[config.mk]
export PLATFORM = ihp-sg13g2
export DESIGN_NAME = packet_writer
export DESIGN_NICKNAME = d
export VERILOG_FILES = /design/src/rtl/packet_writer.sv
export SDC_FILE = /design/constraint.sdc
export NUM_CORES = 1
export LEC_CHECK = 0
export ABC_AREA = 1
export BUFFER_PORTS_ARGS = -buffer_cell sg13g2_buf_2
export CORE_MARGIN = 24
export CORE_UTILIZATION = 60
export DETAILED_ROUTE_END_ITERATION = 12
export HOLD_SLACK_MARGIN = 0.02
export PLACE_DENSITY = 0.94
export SLEW_MARGIN = 25
export SYNTH_ARGS = -nofsm -noshare
export SYNTH_HDL_FRONTEND = slang
export SYNTH_SLANG_ARGS = --single-unit
[constraint.sdc]
create_clock -name clk1 -period 3.2 [get_ports clk1]
set_input_delay 0.48 -clock clk1 [delete_from_list [all_inputs] [get_ports clk1]]
set_output_delay 0.48 -clock clk1 [all_outputs]
set_load 0.03 [all_outputs]
[src/rtl/packet_writer.sv]
// packet_writer: ingress byte-stream to FIFO-slot writer.
// Frames source/dest/size/payload/crc, commits the slot on a good checksum.
module packet_writer #(
    parameter int UWIDTH    = 8,
    parameter int PTR_IN_SZ = 4,
    parameter int MAX_SIZE  = 12
) (
    input  logic                 clk1,
    input  logic                 rst,
    input  logic                 in_valid,
    input  logic [UWIDTH-1:0]    in_data,
    output logic                 in_ready,
    input  logic                 wfull,
    output logic [PTR_IN_SZ-1:0] waddr_in,
    output logic [UWIDTH-1:0]    wdata,
    output logic                 winc,
    output logic                 pkt_sent,
    output logic                 crc_err,
    output logic                 len_err
);

    typedef enum logic [2:0] {
        IDLE = 3'd0,
        DEST = 3'd1,
        SIZE = 3'd2,
        DATA = 3'd3,
        CRC  = 3'd4,
        GAP  = 3'd5,
        DROP = 3'd6
    } state_t;

    localparam logic [UWIDTH-1:0] MAX_V = UWIDTH'(MAX_SIZE);

    state_t                 state_q, state_d;
    logic [7:0]             size_q, size_d;
    logic [7:0]             cnt_q, cnt_d;
    logic [UWIDTH-1:0]      csum_q, csum_d;
    logic [PTR_IN_SZ-1:0]   waddr_q, waddr_d;
    logic [UWIDTH-1:0]      wdata_q, wdata_d;
    logic                   winc_q, winc_d;
    logic                   sent_q, sent_d;
    logic                   crc_err_q, crc_err_d;
    logic                   len_err_q, len_err_d;
    logic                   xfer;

    // Ready depends only on state; wfull can only hold off a new packet.
    always_comb begin
        in_ready = 1'b0;
        unique case (state_q)
            IDLE:    in_ready = !wfull;
            GAP:     in_ready = 1'b0;
            default: in_ready = 1'b1;
        endcase
        in_ready = in_ready & rst;
    end

    assign xfer = in_valid & in_ready;

    // Framing: next state, slot address/data, checksum and event pulses.
    always_comb begin
        state_d   = state_q;
        size_d    = size_q;
        cnt_d     = cnt_q;
        csum_d    = csum_q;
        waddr_d   = waddr_q;
        wdata_d   = wdata_q;
        winc_d    = 1'b0;
        sent_d    = 1'b0;
        crc_err_d = 1'b0;
        len_err_d = 1'b0;
        unique case (state_q)
            IDLE: begin
                if (xfer) begin
                    waddr_d = '0;
                    wdata_d = in_data;
                    csum_d  = csum_q ^ in_data;
                    state_d = DEST;
                end
            end
            DEST: begin
                if (xfer) begin
                    waddr_d = PTR_IN_SZ'(1);
                    wdata_d = in_data;
                    csum_d  = csum_q ^ in_data;
                    state_d = SIZE;
                end
            end
            SIZE: begin
                if (xfer) begin
                    waddr_d = PTR_IN_SZ'(2);
                    wdata_d = in_data;
                    csum_d  = csum_q ^ in_data;
                    size_d  = 8'(in_data);
                    if (in_data > MAX_V) begin
                        // count holds remaining-1 so size=255 fits in 8 bits
                        len_err_d = 1'b1;
                        cnt_d     = 8'(in_data);
                        state_d   = DROP;
                    end else if (in_data == '0) begin
                        state_d = CRC;
                    end else begin
                        cnt_d   = 8'd0;
                        state_d = DATA;
                    end
                end
            end
            DATA: begin
                if (xfer) begin
                    waddr_d = PTR_IN_SZ'(cnt_q + 8'd3);
                    wdata_d = in_data;
                    csum_d  = csum_q ^ in_data;
                    cnt_d   = cnt_q + 8'd1;
                    if ((cnt_q + 8'd1) == size_q) begin
                        state_d = CRC;
                    end
                end
            end
            CRC: begin
                if (xfer) begin
                    waddr_d = PTR_IN_SZ'(size_q + 8'd3);
                    wdata_d = in_data;
                    if (in_data == csum_q) begin
                        winc_d = 1'b1;
                        sent_d = 1'b1;
                    end else begin
                        crc_err_d = 1'b1;
                    end
                    state_d = GAP;
                end
            end
            GAP: begin
                csum_d  = '0;
                cnt_d   = 8'd0;
                state_d = IDLE;
            end
            DROP: begin
                if (xfer) begin
                    if (cnt_q == 8'd0) begin
                        state_d = GAP;
                    end else begin
                        cnt_d = cnt_q - 8'd1;
                    end
                end
            end
            default: state_d = IDLE;
        endcase
    end

    // State and registered outputs; reset aborts any packet in flight.
    always_ff @(posedge clk1 or negedge rst) begin
        if (!rst) begin
            state_q   <= IDLE;
            size_q    <= 8'd0;
            cnt_q     <= 8'd0;
            csum_q    <= '0;
            waddr_q   <= '0;
            wdata_q   <= '0;
            winc_q    <= 1'b0;
            sent_q    <= 1'b0;
            crc_err_q <= 1'b0;
            len_err_q <= 1'b0;
        end else begin
            state_q   <= state_d;
            size_q    <= size_d;
            cnt_q     <= cnt_d;
            csum_q    <= csum_d;
            waddr_q   <= waddr_d;
            wdata_q   <= wdata_d;
            winc_q    <= winc_d;
            sent_q    <= sent_d;
            crc_err_q <= crc_err_d;
            len_err_q <= len_err_d;
        end
    end

    assign waddr_in = waddr_q;
    assign wdata    = wdata_q;
    assign winc     = winc_q;
    assign pkt_sent = sent_q;
    assign crc_err  = crc_err_q;
    assign len_err  = len_err_q;

endmodule

# After elaboration in Yosys (flattened, before gate mapping)
# Index checks and enable logic that the tools add are counted.
[totals]
ff_bits = 42
input_bits = 12
out_inout_bits = 17
[classes]
add_sub_neg = 4
order_cmp = 1
eq_ne = 19
n_mux = 36
bitwise = 3
reduce_logical = 15
[ops]
columns = ["cell", "count"]
rows = [
  ["two-way mux 8 bit", 7],
  ["one-hot mux 8 bit (4 select lines)", 1],
  ["two-way mux 3 bit", 10],
  ["two-way mux 4 bit", 5],
  ["one-hot mux 4 bit (5 select lines)", 1],
  ["inequality test 2 bit (second input constant)", 9],
  ["one-hot mux 3 bit (6 select lines)", 1],
  ["== test 8 bit", 2],
  ["zero test 8 bit", 2],
  ["one-hot mux 8 bit (2 select lines)", 1],
  ["AND reduction 6 bit", 2],
  ["== test 3 bit (second input constant)", 3],
  ["two-way mux 1 bit", 9],
  ["adder 4 x 2 -> 4 bit (second input constant)", 2],
  ["adder 8 x 1 -> 8 bit (second input constant)", 1],
  ["> comparator 8 x 4 -> 1 bit (second input constant)", 1],
  ["AND reduction 8 bit", 1],
  ["subtractor 8 x 1 -> 8 bit (second input constant)", 1],
  ["XOR 8 bit", 1],
  ["== test 3 x 2 -> 1 bit (second input constant)", 2],
  ["AND reduction 2 bit", 3],
  ["nonzero test 5 bit", 1],
  ["OR reduction 5 bit", 1],
  ["nonzero test 4 bit", 1],
  ["other kinds (9)", 10],
]

# Logic depth before layout (Yosys ltp)
# Gate-level depths: netlist (run 1).
[depth]
ltp_word = 6
depth_mapped = 15
mapped_depth_nobuf = 15

# Worst setup path before layout (run 1)
# OpenSTA, ideal clock, no wires.
[synth_timing]
path_kind = "input -> register"
start = "input wfull"
end = "register cnt_q[1]"
setup_ns = 0.130
t_arrival_ns = 1.362
t_required_ns = 3.070
setup_slack_ns = 1.708
cell_stages = 9
path_buffers = 2
path_cell_list = "nand3_1 > and3_1 > and2_1 > buf_2 > a21oi_2 > a22oi_1 > nand2_2 > buf_4 > o21ai_1"
[synth_via]
elab_chain_len = 6
elab_cells_between_ends = 8
[synth_lines]
columns = ["item", "line_no", "text"]
rows = [
  ["from (decl)", "13", "input logic wfull,"],
  ["zero test 1 bit *", "50", "IDLE: in_ready = !wfull;"],
  ["one-hot mux 1 bit (2 select lines) *", "49", "unique case (state_q)"],
  ["bitwise AND 1 bit *", "54", "in_ready = in_ready & rst;"],
  ["via in_ready", "12", "output logic in_ready,"],
  ["bitwise AND 1 bit *", "57", "assign xfer = in_valid & in_ready;"],
  ["inequality test 2 bit (no line)", "-", ""],
  ["AND reduction 6 bit (no line) *", "-", ""],
  ["to (signal assigned)", "165", "cnt_q <= cnt_d;"],
  ["to (decl)", "36", "logic [7:0] cnt_q, cnt_d;"],
]
# Mark *: on every way through the listed nets, which the timed path passes. The rest lies on a longest branch.
# A chain may end at the register's enable or synchronous reset.

# Worst setup path after layout (run 1)
[layout_timing]
start = "register state_q[1]"
end = "register cnt_q[3]"
[layout_via]
elab_chain_len = 6
elab_cells_between_ends = 16
[layout_lines]
columns = ["item", "line_no", "text"]
rows = [
  ["from (decl)", "34", "state_t state_q, state_d;"],
  ["from (signal assigned)", "163", "state_q <= state_d;"],
  ["== test 3 bit or zero test 3 bit (tied branches)", "49, 71", ""],
  ["one-hot mux 1 bit (2 select lines)", "49", ""],
  ["bitwise AND 1 bit", "54", ""],
  ["bitwise AND 1 bit", "57", ""],
  ["inequality test 2 bit (no line)", "-", ""],
  ["AND reduction 6 bit (no line)", "-", ""],
]
# Parallel ways exist; a longest one is shown, timed or not.

==> results of run 1 <==
final timing paths:
path                       slack, ps           to        start  cells after the start
max in group asynchronous       2260  waddr_in[2]          rst                      3
min reg2reg                      300  waddr_in[2]  waddr_in[2]                      2
min                              300  waddr_in[2]  waddr_in[2]                      2
max                             1520     cnt_q[3]   state_q[1]                     11
min in group asynchronous        640      crc_err          rst                      2
max reg2reg                     1520     cnt_q[3]   state_q[1]                     11
power groups by stage:
stage	Clock, W	Combinational [W]	Sequential, W
2_1_floorplan	0	0.000514	0.00119
3_3_place_gp	0	0.000729	0.00114
3_5_place_dp	0	0.000755	0.00115
4_1_cts	0.000231	0.000758	0.00114
5_1_grt	0.000251	0.000851	0.00116
6_report	0.000226	0.000759	0.00114
worst max-delay path: cells and delay by family (launching register included):
kind	cells	cell delay (ps)
DFF	1	250
and+or+nand+nor	5	550
AOI/OAI and AO/OA	2	290
buffers and inverters	4	440
kinds of logic after synthesis:
| logic type | count (synthesis) | synth area share [%] |
|---|---|---|
| AO/OA/AOI/OAI | 57 | 12.97 |
| XOR/XNOR | 17 | 5.618 |
| buffers and inverters | 47 | 7.518 |
| flip-flops | 42 | 46.84 |
| AND/OR/NAND/NOR | 148 | 27.06 |
sequential cells by signal, indices dropped and copies added (netlist names):
signal,count
crc_err,1
size_q,8
pkt_sent,1
cnt_q,8
wdata,8
waddr_in,4
csum_q,8
state_q,3
len_err,1
area by class of cell:
cell class              instances  area (um2)  area share, %
repair buffers                 45       377.4          7.828
flip-flops and latches         42        2058          42.68
clock inverters                 6       32.66         0.6775
inverters                      38       217.7          4.516
multi-input cells             222        2005          41.59
clock buffers                   9       130.6          2.710
routing by layer:
layer,vias to the layer above,part of all wire (%),global-route usage [%]
Metal5,-,0,0
Metal2,950,52,16.12
Metal4,0,4.6,0
Metal1,1143,-,-
Metal3,62,43,10.64
cell usage after synthesis, types with 3 or more instances:
cell type / n
dfrbpq_1: 42
nand2b_1: 3
nor2_1: 33
a22oi_1: 3
a21oi_1: 12
a221oi_1: 6
inv_1: 34
buf_2: 4
nand4_1: 3
nand3_1: 27
o21ai_1: 33
nand2_1: 70
xnor2_1: 15
inv_2: 3
stage by stage:
step	std cells	instance area [um2]	total power [W]	utilization [%]	hold slack (ps)
floorplan	311	4393	0.001703	-	267.9
global placement	347	4658	0.001872	68.67	279.1
detailed placement	347	4658	0.001902	68.67	282.8
CTS	362	4821	0.002129	71.08	295.4
global route	362	4821	0.002265	71.08	318.2
finish	362	4821	0.002126	71.08	298.5
==> impl_metrics.env, run 1 <==
export IMPL_status="finished, final reports clean"
export IMPL_cts_buffers=9
export IMPL_skew_ps=5.820
export IMPL_tap_cells=0
export IMPL_drt_pre_antenna_iters=4
export IMPL_yosys_area_top_type="dfrbpq_1"
export IMPL_tns_ps=0
export IMPL_die_h_um=133.6
export IMPL_die_w_um=133.6
export IMPL_metal4WireLength_um=377
export IMPL_wl_metal2_um=4245
export IMPL_drv_fanout=0
export IMPL_seqPwrFrac_pct=53.7
export IMPL_routabilityCongestion=0.4994
export IMPL_arrival_ps=1770
export IMPL_grt_ovfl_total=0
export IMPL_ys_ff_latch=42
export IMPL_tightestPinTransition_ps=295.7
export IMPL_synth_cells=311
export IMPL_dp_slack_ps=1494
export IMPL_synth_nets=323
export IMPL_cts_setup_buffers=0
export IMPL_grt_pass1_wl_um=13270
export IMPL_antenna_found_initial=0
export IMPL_drcViolationCount=0
export IMPL_syn_area_per_cell_um2=14.12
export IMPL_root_buffer="buf_4"
export IMPL_synth_area_um2=4393
export IMPL_p_clk_share_pct=10.6
export IMPL_syn_to_final_growth_pct=9.748
export IMPL_dieArea_um2=17840
export IMPL_crit_chain="inv_4 -> nor2_1 -> nand2_2 -> inv_1 -> nor2_1 -> nand2_1 -> inv_1 -> a22oi_1 -> nand2_2 -> buf_1 -> o21ai_1"
export IMPL_finalSetupViolations=0
export IMPL_cts_tree="done"
export IMPL_antenna_cells=0
export IMPL_dr_wl_metal3_um=3543
export IMPL_io_pins=29
export IMPL_rsz0062_at_grt="false"
export IMPL_yosysWarnings=1
export IMPL_p_per_area_nw_per_um2=441.1
export IMPL_portBuffers=28
export IMPL_routed_wl_um=8165
export IMPL_worstPathRequired_ps=3290
export IMPL_slew_viol_final=0
export IMPL_cpMaxStageDelayCell="dfrbpq_1"
export IMPL_synth_area_leaders="dfrbpq_1 (47%), nand2_1 (12%), o21ai_1 (6.8%)"
export IMPL_final_common_cell="nand2_1"
export IMPL_p_leak_nw=150.1
export IMPL_cts_resized=0
export IMPL_insertion_delay_ps=230
export IMPL_hpwl_um=6562
export IMPL_cts_path_max_buffers=2
export IMPL_slew_limit_headroom_pct=88.21
export IMPL_nets=370
export IMPL_via_per_inst=5.953
export IMPL_vias=2155
export IMPL_irDropWorstVdd_mv=3.548
export IMPL_synth_ff_type="dfrbpq_1"
export IMPL_startpoint_type="flop"
export IMPL_seq_area_frac_synth_pct=46.84
export IMPL_fillCellCount=314
export IMPL_synth_cell_types=29
export IMPL_clk_pin_slew_ps=40
export IMPL_layout_drive_gt1_share_pct=12.98
export IMPL_groute_usage_overall_pct=6.541
export IMPL_fmax_ghz=0.5959
export IMPL_p_sw_share_pct=33.43
export IMPL_layout_common_cells="nand2_1 (70), dfrbpq_1 (42), inv_1 (40), nor2_1 (33), o21ai_1 (33)"
export IMPL_switchingPower_w=0.0007109
export IMPL_grt_pass1_vias=2178
export IMPL_setup_ws_ps=1522
export IMPL_period_share_pct=52.45
export IMPL_cts_htree_levels=3
export IMPL_crit_type="flop to flop"
export IMPL_combPwrFrac_pct=35.7
export IMPL_post_route_min_period_ps=1678
export IMPL_final_hold_violation_count=0
export IMPL_cap_violations=0
export IMPL_hold_path_class="flop to flop"
export IMPL_ant_nets=0
export IMPL_start_util_pct=64.77
export IMPL_drtIter0Drc=155
export IMPL_core_um2=6782
export IMPL_critPathMaxStageDelay_ps=250
export IMPL_ctsHoldBuffers=0
export IMPL_grt_max_degree=9
export IMPL_rows=21
export IMPL_synth_top_area_share_pct=46.84
export IMPL_cp_end_kind="flop"
export IMPL_internal_power_w=0.001415
export IMPL_path_max_fanout=8
export IMPL_wire_per_inst_um=22.56
export IMPL_cts_sinks=42
Power figures use the tool's default switching activity.
==> run 2: changes to the inputs <==
- CORE_UTILIZATION: 60 -> 58
- PLACE_DENSITY: 0.94 -> 0.92
- clock period: 3.2 -> 1.64 ns (I/O delays scaled with it)
==> impl_metrics.env, run 2 (synthesis gave the netlist of run 1 again) <==
export IMPL_antenna_found_initial=0
export IMPL_period_share_pct=91.76
export IMPL_drtIter0Drc=217
export IMPL_tightestPinTransition_ps=260.3
export IMPL_groute_usage_overall_pct=6.552
export IMPL_fillCellCount=366
export IMPL_io_pins=29
export IMPL_regArea_um2=2063
export IMPL_status="finished, final reports clean"
export IMPL_numPlacedInstances=351
export IMPL_clk_pin_slew_ps=40
export IMPL_vias=2211
export IMPL_post_route_min_period_ps=1505
export IMPL_ctsHoldBuffers=0
export IMPL_rows=22
export IMPL_nets=377
export IMPL_skew_ps=7.826
export IMPL_core_um2=7225
export IMPL_hold_slack_ps=238.2
export IMPL_cts_tree="done"
export IMPL_portBuffers=28
export IMPL_root_buffer="buf_4"
export IMPL_tap_cells=0
export IMPL_cap_violations=0
export IMPL_hold_path_class="primary input to async pin"
export IMPL_worstPathRequired_ps=1730
export IMPL_hpwl_um=6595
export IMPL_die_w_um=135.0
export IMPL_antenna_cells=0
export IMPL_final_hold_violation_count=0
export IMPL_drt_pre_antenna_iters=4
export IMPL_setup_ws_ps=135.1
export IMPL_layout_common_cells="nand2_1 (68), inv_1 (39), dfrbpq_1 (39), o21ai_1 (33), nor2_1 (31)"
export IMPL_final_cells=369
export IMPL_routabilityCongestion=0.4883
export IMPL_cp_end_kind="flop"
export IMPL_tns_ps=0
export IMPL_r2r_start="cnt_q[0]"
export IMPL_wire_per_inst_um=22.94
export IMPL_reg2reg_depth=11
export IMPL_insertion_delay_ps=220
export IMPL_slew_viol_final=0
export IMPL_slew_limit_headroom_pct=89.62
export IMPL_grt_ovfl_total=0
export IMPL_start_util_pct=60.80
export IMPL_p_leak_nw=170.5
export IMPL_cts_htree_levels=3
export IMPL_crit_type="flop to flop"
export IMPL_routed_wl_um=8466
export IMPL_grt_pass1_wl_um=13310
export IMPL_multi_input_area_um2=2019
export IMPL_dieArea_um2=18230
export IMPL_syn_to_final_growth_pct=11.65
export IMPL_layout_drive_gt1_share_pct=15.72
export IMPL_final_common_cell="nand2_1"
export IMPL_startpoint_type="flop"
export IMPL_dp_slack_ps=10.39
export IMPL_irDropWorstVdd_mv=7.600
export IMPL_cts_path_max_buffers=2
export IMPL_grt_max_degree=9
export IMPL_reg2reg_to="cnt_q[5]"
export IMPL_p_per_area_nw_per_um2=863.9
export IMPL_arrival_ps=1600
export IMPL_die_h_um=135.0
export IMPL_cts_sinks=42
export IMPL_drcViolationCount=0
export IMPL_cts_buffers=9
export IMPL_rrSetupSlack_ps=140
export IMPL_via_per_inst=5.992
export IMPL_grt_pass1_vias=2144
export IMPL_finalSetupViolations=0
export IMPL_ant_nets=0
export IMPL_path_max_fanout=7
export IMPL_drv_fanout=0
export IMPL_fmax_ghz=0.6645
[run 2: how the worst max path moves through the flow]
| stage | start | end | cells after the start |
|---|---|---|---|
| after floorplan | state_q[0] | cnt_q[1] | 11 |
| after global placement | cnt_q[1] | state_q[2] | 12 |
| after detailed placement | cnt_q[0] | state_q[2] | 12 |
| after CTS | cnt_q[0] | state_q[2] | 12 |
| after global routing | cnt_q[2] | state_q[0] | 13 |
| final | cnt_q[0] | cnt_q[5] | 11 |
[run 2: what timing repair did]
item                                   CTS  global route
setup buffers                            1             2
pin swaps                                1             3
endpoints found under the hold margin    0             0
cloned                                   0             0
gates resized for setup                  0             9
setup endpoints to repair                3             8
[run 2: critical path, stage by stage, from the launching register on]
cell and delay [ps]:
dfrbpq_2 230, nor2_2 110, nand3_1 160, nand2b_1 160
nor2_1 140, nand2_1 70, inv_1 60, nand3_1 110
nand2_2 70, buf_1 140, nand2_1 70, o21ai_1 40
[run 2: final cells by class]
cell class	instances	share of cell area, %
clock buffer	9	2.664
sequential	42	42.06
clock inverter	6	0.6659
inverter	38	4.477
timing repair buffer	52	8.953
multi-input combinational	222	41.18
[run 2: metrics by stage]
step	util, %	instance area, um2	power (W)
finish	67.88	4904	0.004237
detailed placement	64.99	4696	0.003732
global placement	64.99	4696	0.003659
CTS	67.35	4866	0.004191
global route	67.88	4904	0.004505
floorplan	-	4393	0.003324
[run 2: power breakdown]
part | internal, W | switching (W)
sequential | 0.00201 | 0.000247
clock | 0.000213 | 0.000234
combinational | 0.000579 | 0.000956
total | 0.00280 | 0.00144
[run 2: routing by layer]
layer | GRT usage, % | up-vias | wire length (um)
Metal5 | 0 | - | 75
Metal4 | 0.1278 | 6 | 508
Metal3 | 10.15 | 99 | 3487
Metal2 | 16.71 | 944 | 4395
Metal1 | - | 1162 | -
==> run 3: changes to the inputs <==
- CORE_MARGIN: 24 -> 17
- SETUP_SLACK_MARGIN: default -> 0.2
==> impl_metrics.env, run 3 (synthesis gave the netlist of run 1 again) <==
export IMPL_worstPathRequired_ps=1740
export IMPL_post_route_min_period_ps=1401
export IMPL_portBuffers=28
export IMPL_critPathMaxStageDelay_ps=220
export IMPL_dr_wl_metal3_um=3280
export IMPL_cts_sinks=42
export IMPL_tightestPinTransition_ps=280.6
export IMPL_tap_cells=0
export IMPL_drt_pre_antenna_iters=4
export IMPL_fillCellCount=351
export IMPL_grt_pass1_vias=2132
export IMPL_design_area_um2=5086
export IMPL_syn_to_final_growth_pct=15.78
export IMPL_grt_max_degree=9
export IMPL_layout_drive_gt1_share_pct=19.27
export IMPL_routed_wl_um=8359
export IMPL_start_util_pct=61.14
export IMPL_cts_path_max_buffers=2
export IMPL_ant_nets=0
export IMPL_crit_chain="buf_1 -> nor2_2 -> nand3_1 -> nand2b_2 -> nor2_2 -> nand2_2 -> inv_2 -> nand3_1 -> nand2_2 -> buf_8 -> nand2_1 -> o21ai_1"
export IMPL_cap_violations=0
export IMPL_drv_fanout=0
export IMPL_groute_usage_overall_pct=8.003
export IMPL_period_share_pct=85.45
export IMPL_cts_htree_levels=3
export IMPL_dp_slack_ps=91.91
export IMPL_layout_common_cells="nand2_1 (62), dfrbpq_1 (37), inv_1 (36), buf_1 (35), o21ai_1 (33)"
export IMPL_final_common_cell="nand2_1"
export IMPL_multi_input_area_um2=2058
export IMPL_tns_ps=0
export IMPL_grt_pass1_wl_um=13120
export IMPL_nets=392
export IMPL_root_buffer="buf_4"
export IMPL_via_per_inst=5.984
export IMPL_irDropWorstVdd_mv=7.148
export IMPL_grtUsagemetal3_pct=11.79
export IMPL_routabilityCongestion=0.4919
export IMPL_die_h_um=121.0
export IMPL_hold_path_class="primary input to flop"
export IMPL_antenna_cells=0
export IMPL_hpwl_um=6425
export IMPL_dpl_instance_area_um2=4694
export IMPL_die_w_um=121.0
export IMPL_power_w=0.004373
export IMPL_p_leak_nw=159.3
export IMPL_arrival_ps=1500
export IMPL_grt_busiest_layer="Metal2"
export IMPL_crit_type="flop to flop"
export IMPL_antenna_found_initial=0
export IMPL_rows=22
export IMPL_cp_end_kind="flop"
export IMPL_grt_use_metal4_pct=0.1623
export IMPL_clk_pin_slew_ps=50
export IMPL_io_pins=29
export IMPL_final_hold_violation_count=0
export IMPL_cpMaxStageDelayCell="dfrbpq_2"
export IMPL_insertion_delay_ps=230
export IMPL_wl_metal2_um=4479
export IMPL_skew_ps=5.655
export IMPL_cts_tree="done"
export IMPL_crit_family="simple AND/OR/NAND/NOR gates"
export IMPL_worst_path_buf_inv=3
export IMPL_slew_limit_headroom_pct=88.81
export IMPL_rrSetupSlack_ps=240
export IMPL_wire_per_inst_um=21.77
export IMPL_rsz0062_at_grt="true"
export IMPL_core_um2=7185
export IMPL_cts_buffers=9
export IMPL_status="finished, final reports clean"
export IMPL_regArea_um2=2067
export IMPL_p_per_area_nw_per_um2=859.9
export IMPL_startpoint_type="flop"
export IMPL_metal4WireLength_um=543
export IMPL_setup_ws_ps=238.6
export IMPL_fmax_ghz=0.7136
export IMPL_grt_ovfl_total=0
export IMPL_slew_viol_final=0
export IMPL_drcViolationCount=0
export IMPL_vias=2298
export IMPL_dieArea_um2=14650
export IMPL_path_max_fanout=7
export IMPL_metal2_usage_pct=21.20
export IMPL_finalSetupViolations=0
export IMPL_drtIter0Drc=189
==> run 3: cell types whose count changed in the layout (fill, tap and decap cells not counted) <==
cell,before,now
buf_1,21,35
buf_8,0,2
inv_2,4,7
dfrbpq_2,3,5
nand2_2,4,10
nor2_2,3,6
dfrbpq_1,39,37
nand2_1,68,62
buf_4,10,9
nand2b_1,3,2
nand2b_2,0,1
inv_1,39,36
nor2_1,31,28
==> run 3: where the power goes <==
group / total (W) / switching (W) / internal, W
Sequential: 0.00224 / 0.000227 / 0.00201
Clock: 0.000455 / 0.000242 / 0.000213
Combinational: 0.00168 / 0.00101 / 0.000674
Total: 0.00437 / 0.00147 / 0.00290
==> run 3: path summary, 6_finish.rpt <==
path,end,startpoint,depth (start not counted)
hold / removal,wdata[7],in_data[7],3
max in group asynchronous,cnt_q[3],rst,3
setup / recovery,cnt_q[0],cnt_q[0],12
min in group asynchronous,wdata[6],rst,1
hold reg to reg,waddr_in[3],waddr_in[3],2
setup reg to reg,cnt_q[0],cnt_q[0],12
==> run 3: routing by layer <==
layer	vias up	part of all wire, %
Metal1	1196	-
Metal2	1004	54
Metal3	94	39
Metal4	4	6.5
Metal5	-	0.66
==> run 3: layout make-up <==
type                            instances  share of cell area (%)
Clock buffer                            9                   2.569
Clock inverter                          6                  0.6422
Inverter                               38                   4.424
Multi-Input combinational cell        222                   40.46
Sequential cell                        42                   40.64
Timing Repair Buffer                   67                   11.27
==> run 3: through the flow <==
| step | hold slack, ps | util, % | std cells |
|---|---|---|---|
| final | 238.3 | 70.78 | 384 |
| after floorplan | 267.9 | - | 311 |
| after global placement | 280.4 | 65.33 | 352 |
| after global routing | 222.6 | 70.78 | 384 |
| after detailed placement | 295.2 | 65.33 | 352 |
| after CTS | 231.0 | 67.90 | 368 |
==> run 3: tightest hold or removal path, stage by stage <==
cell	delay (ps)
buf_2	80
inv_1	50
a21oi_1	50
==> run 3: timing repair <==
| item | CTS | global route |
|---|---|---|
| pin swaps | 1 | 11 |
| setup buffers | 1 | 16 |
| hold buffers | 0 | 0 |
| endpoints found under the hold margin | 0 | 0 |
| resized for setup | 5 | 26 |
| endpoints found under the setup margin | 10 | 16 |
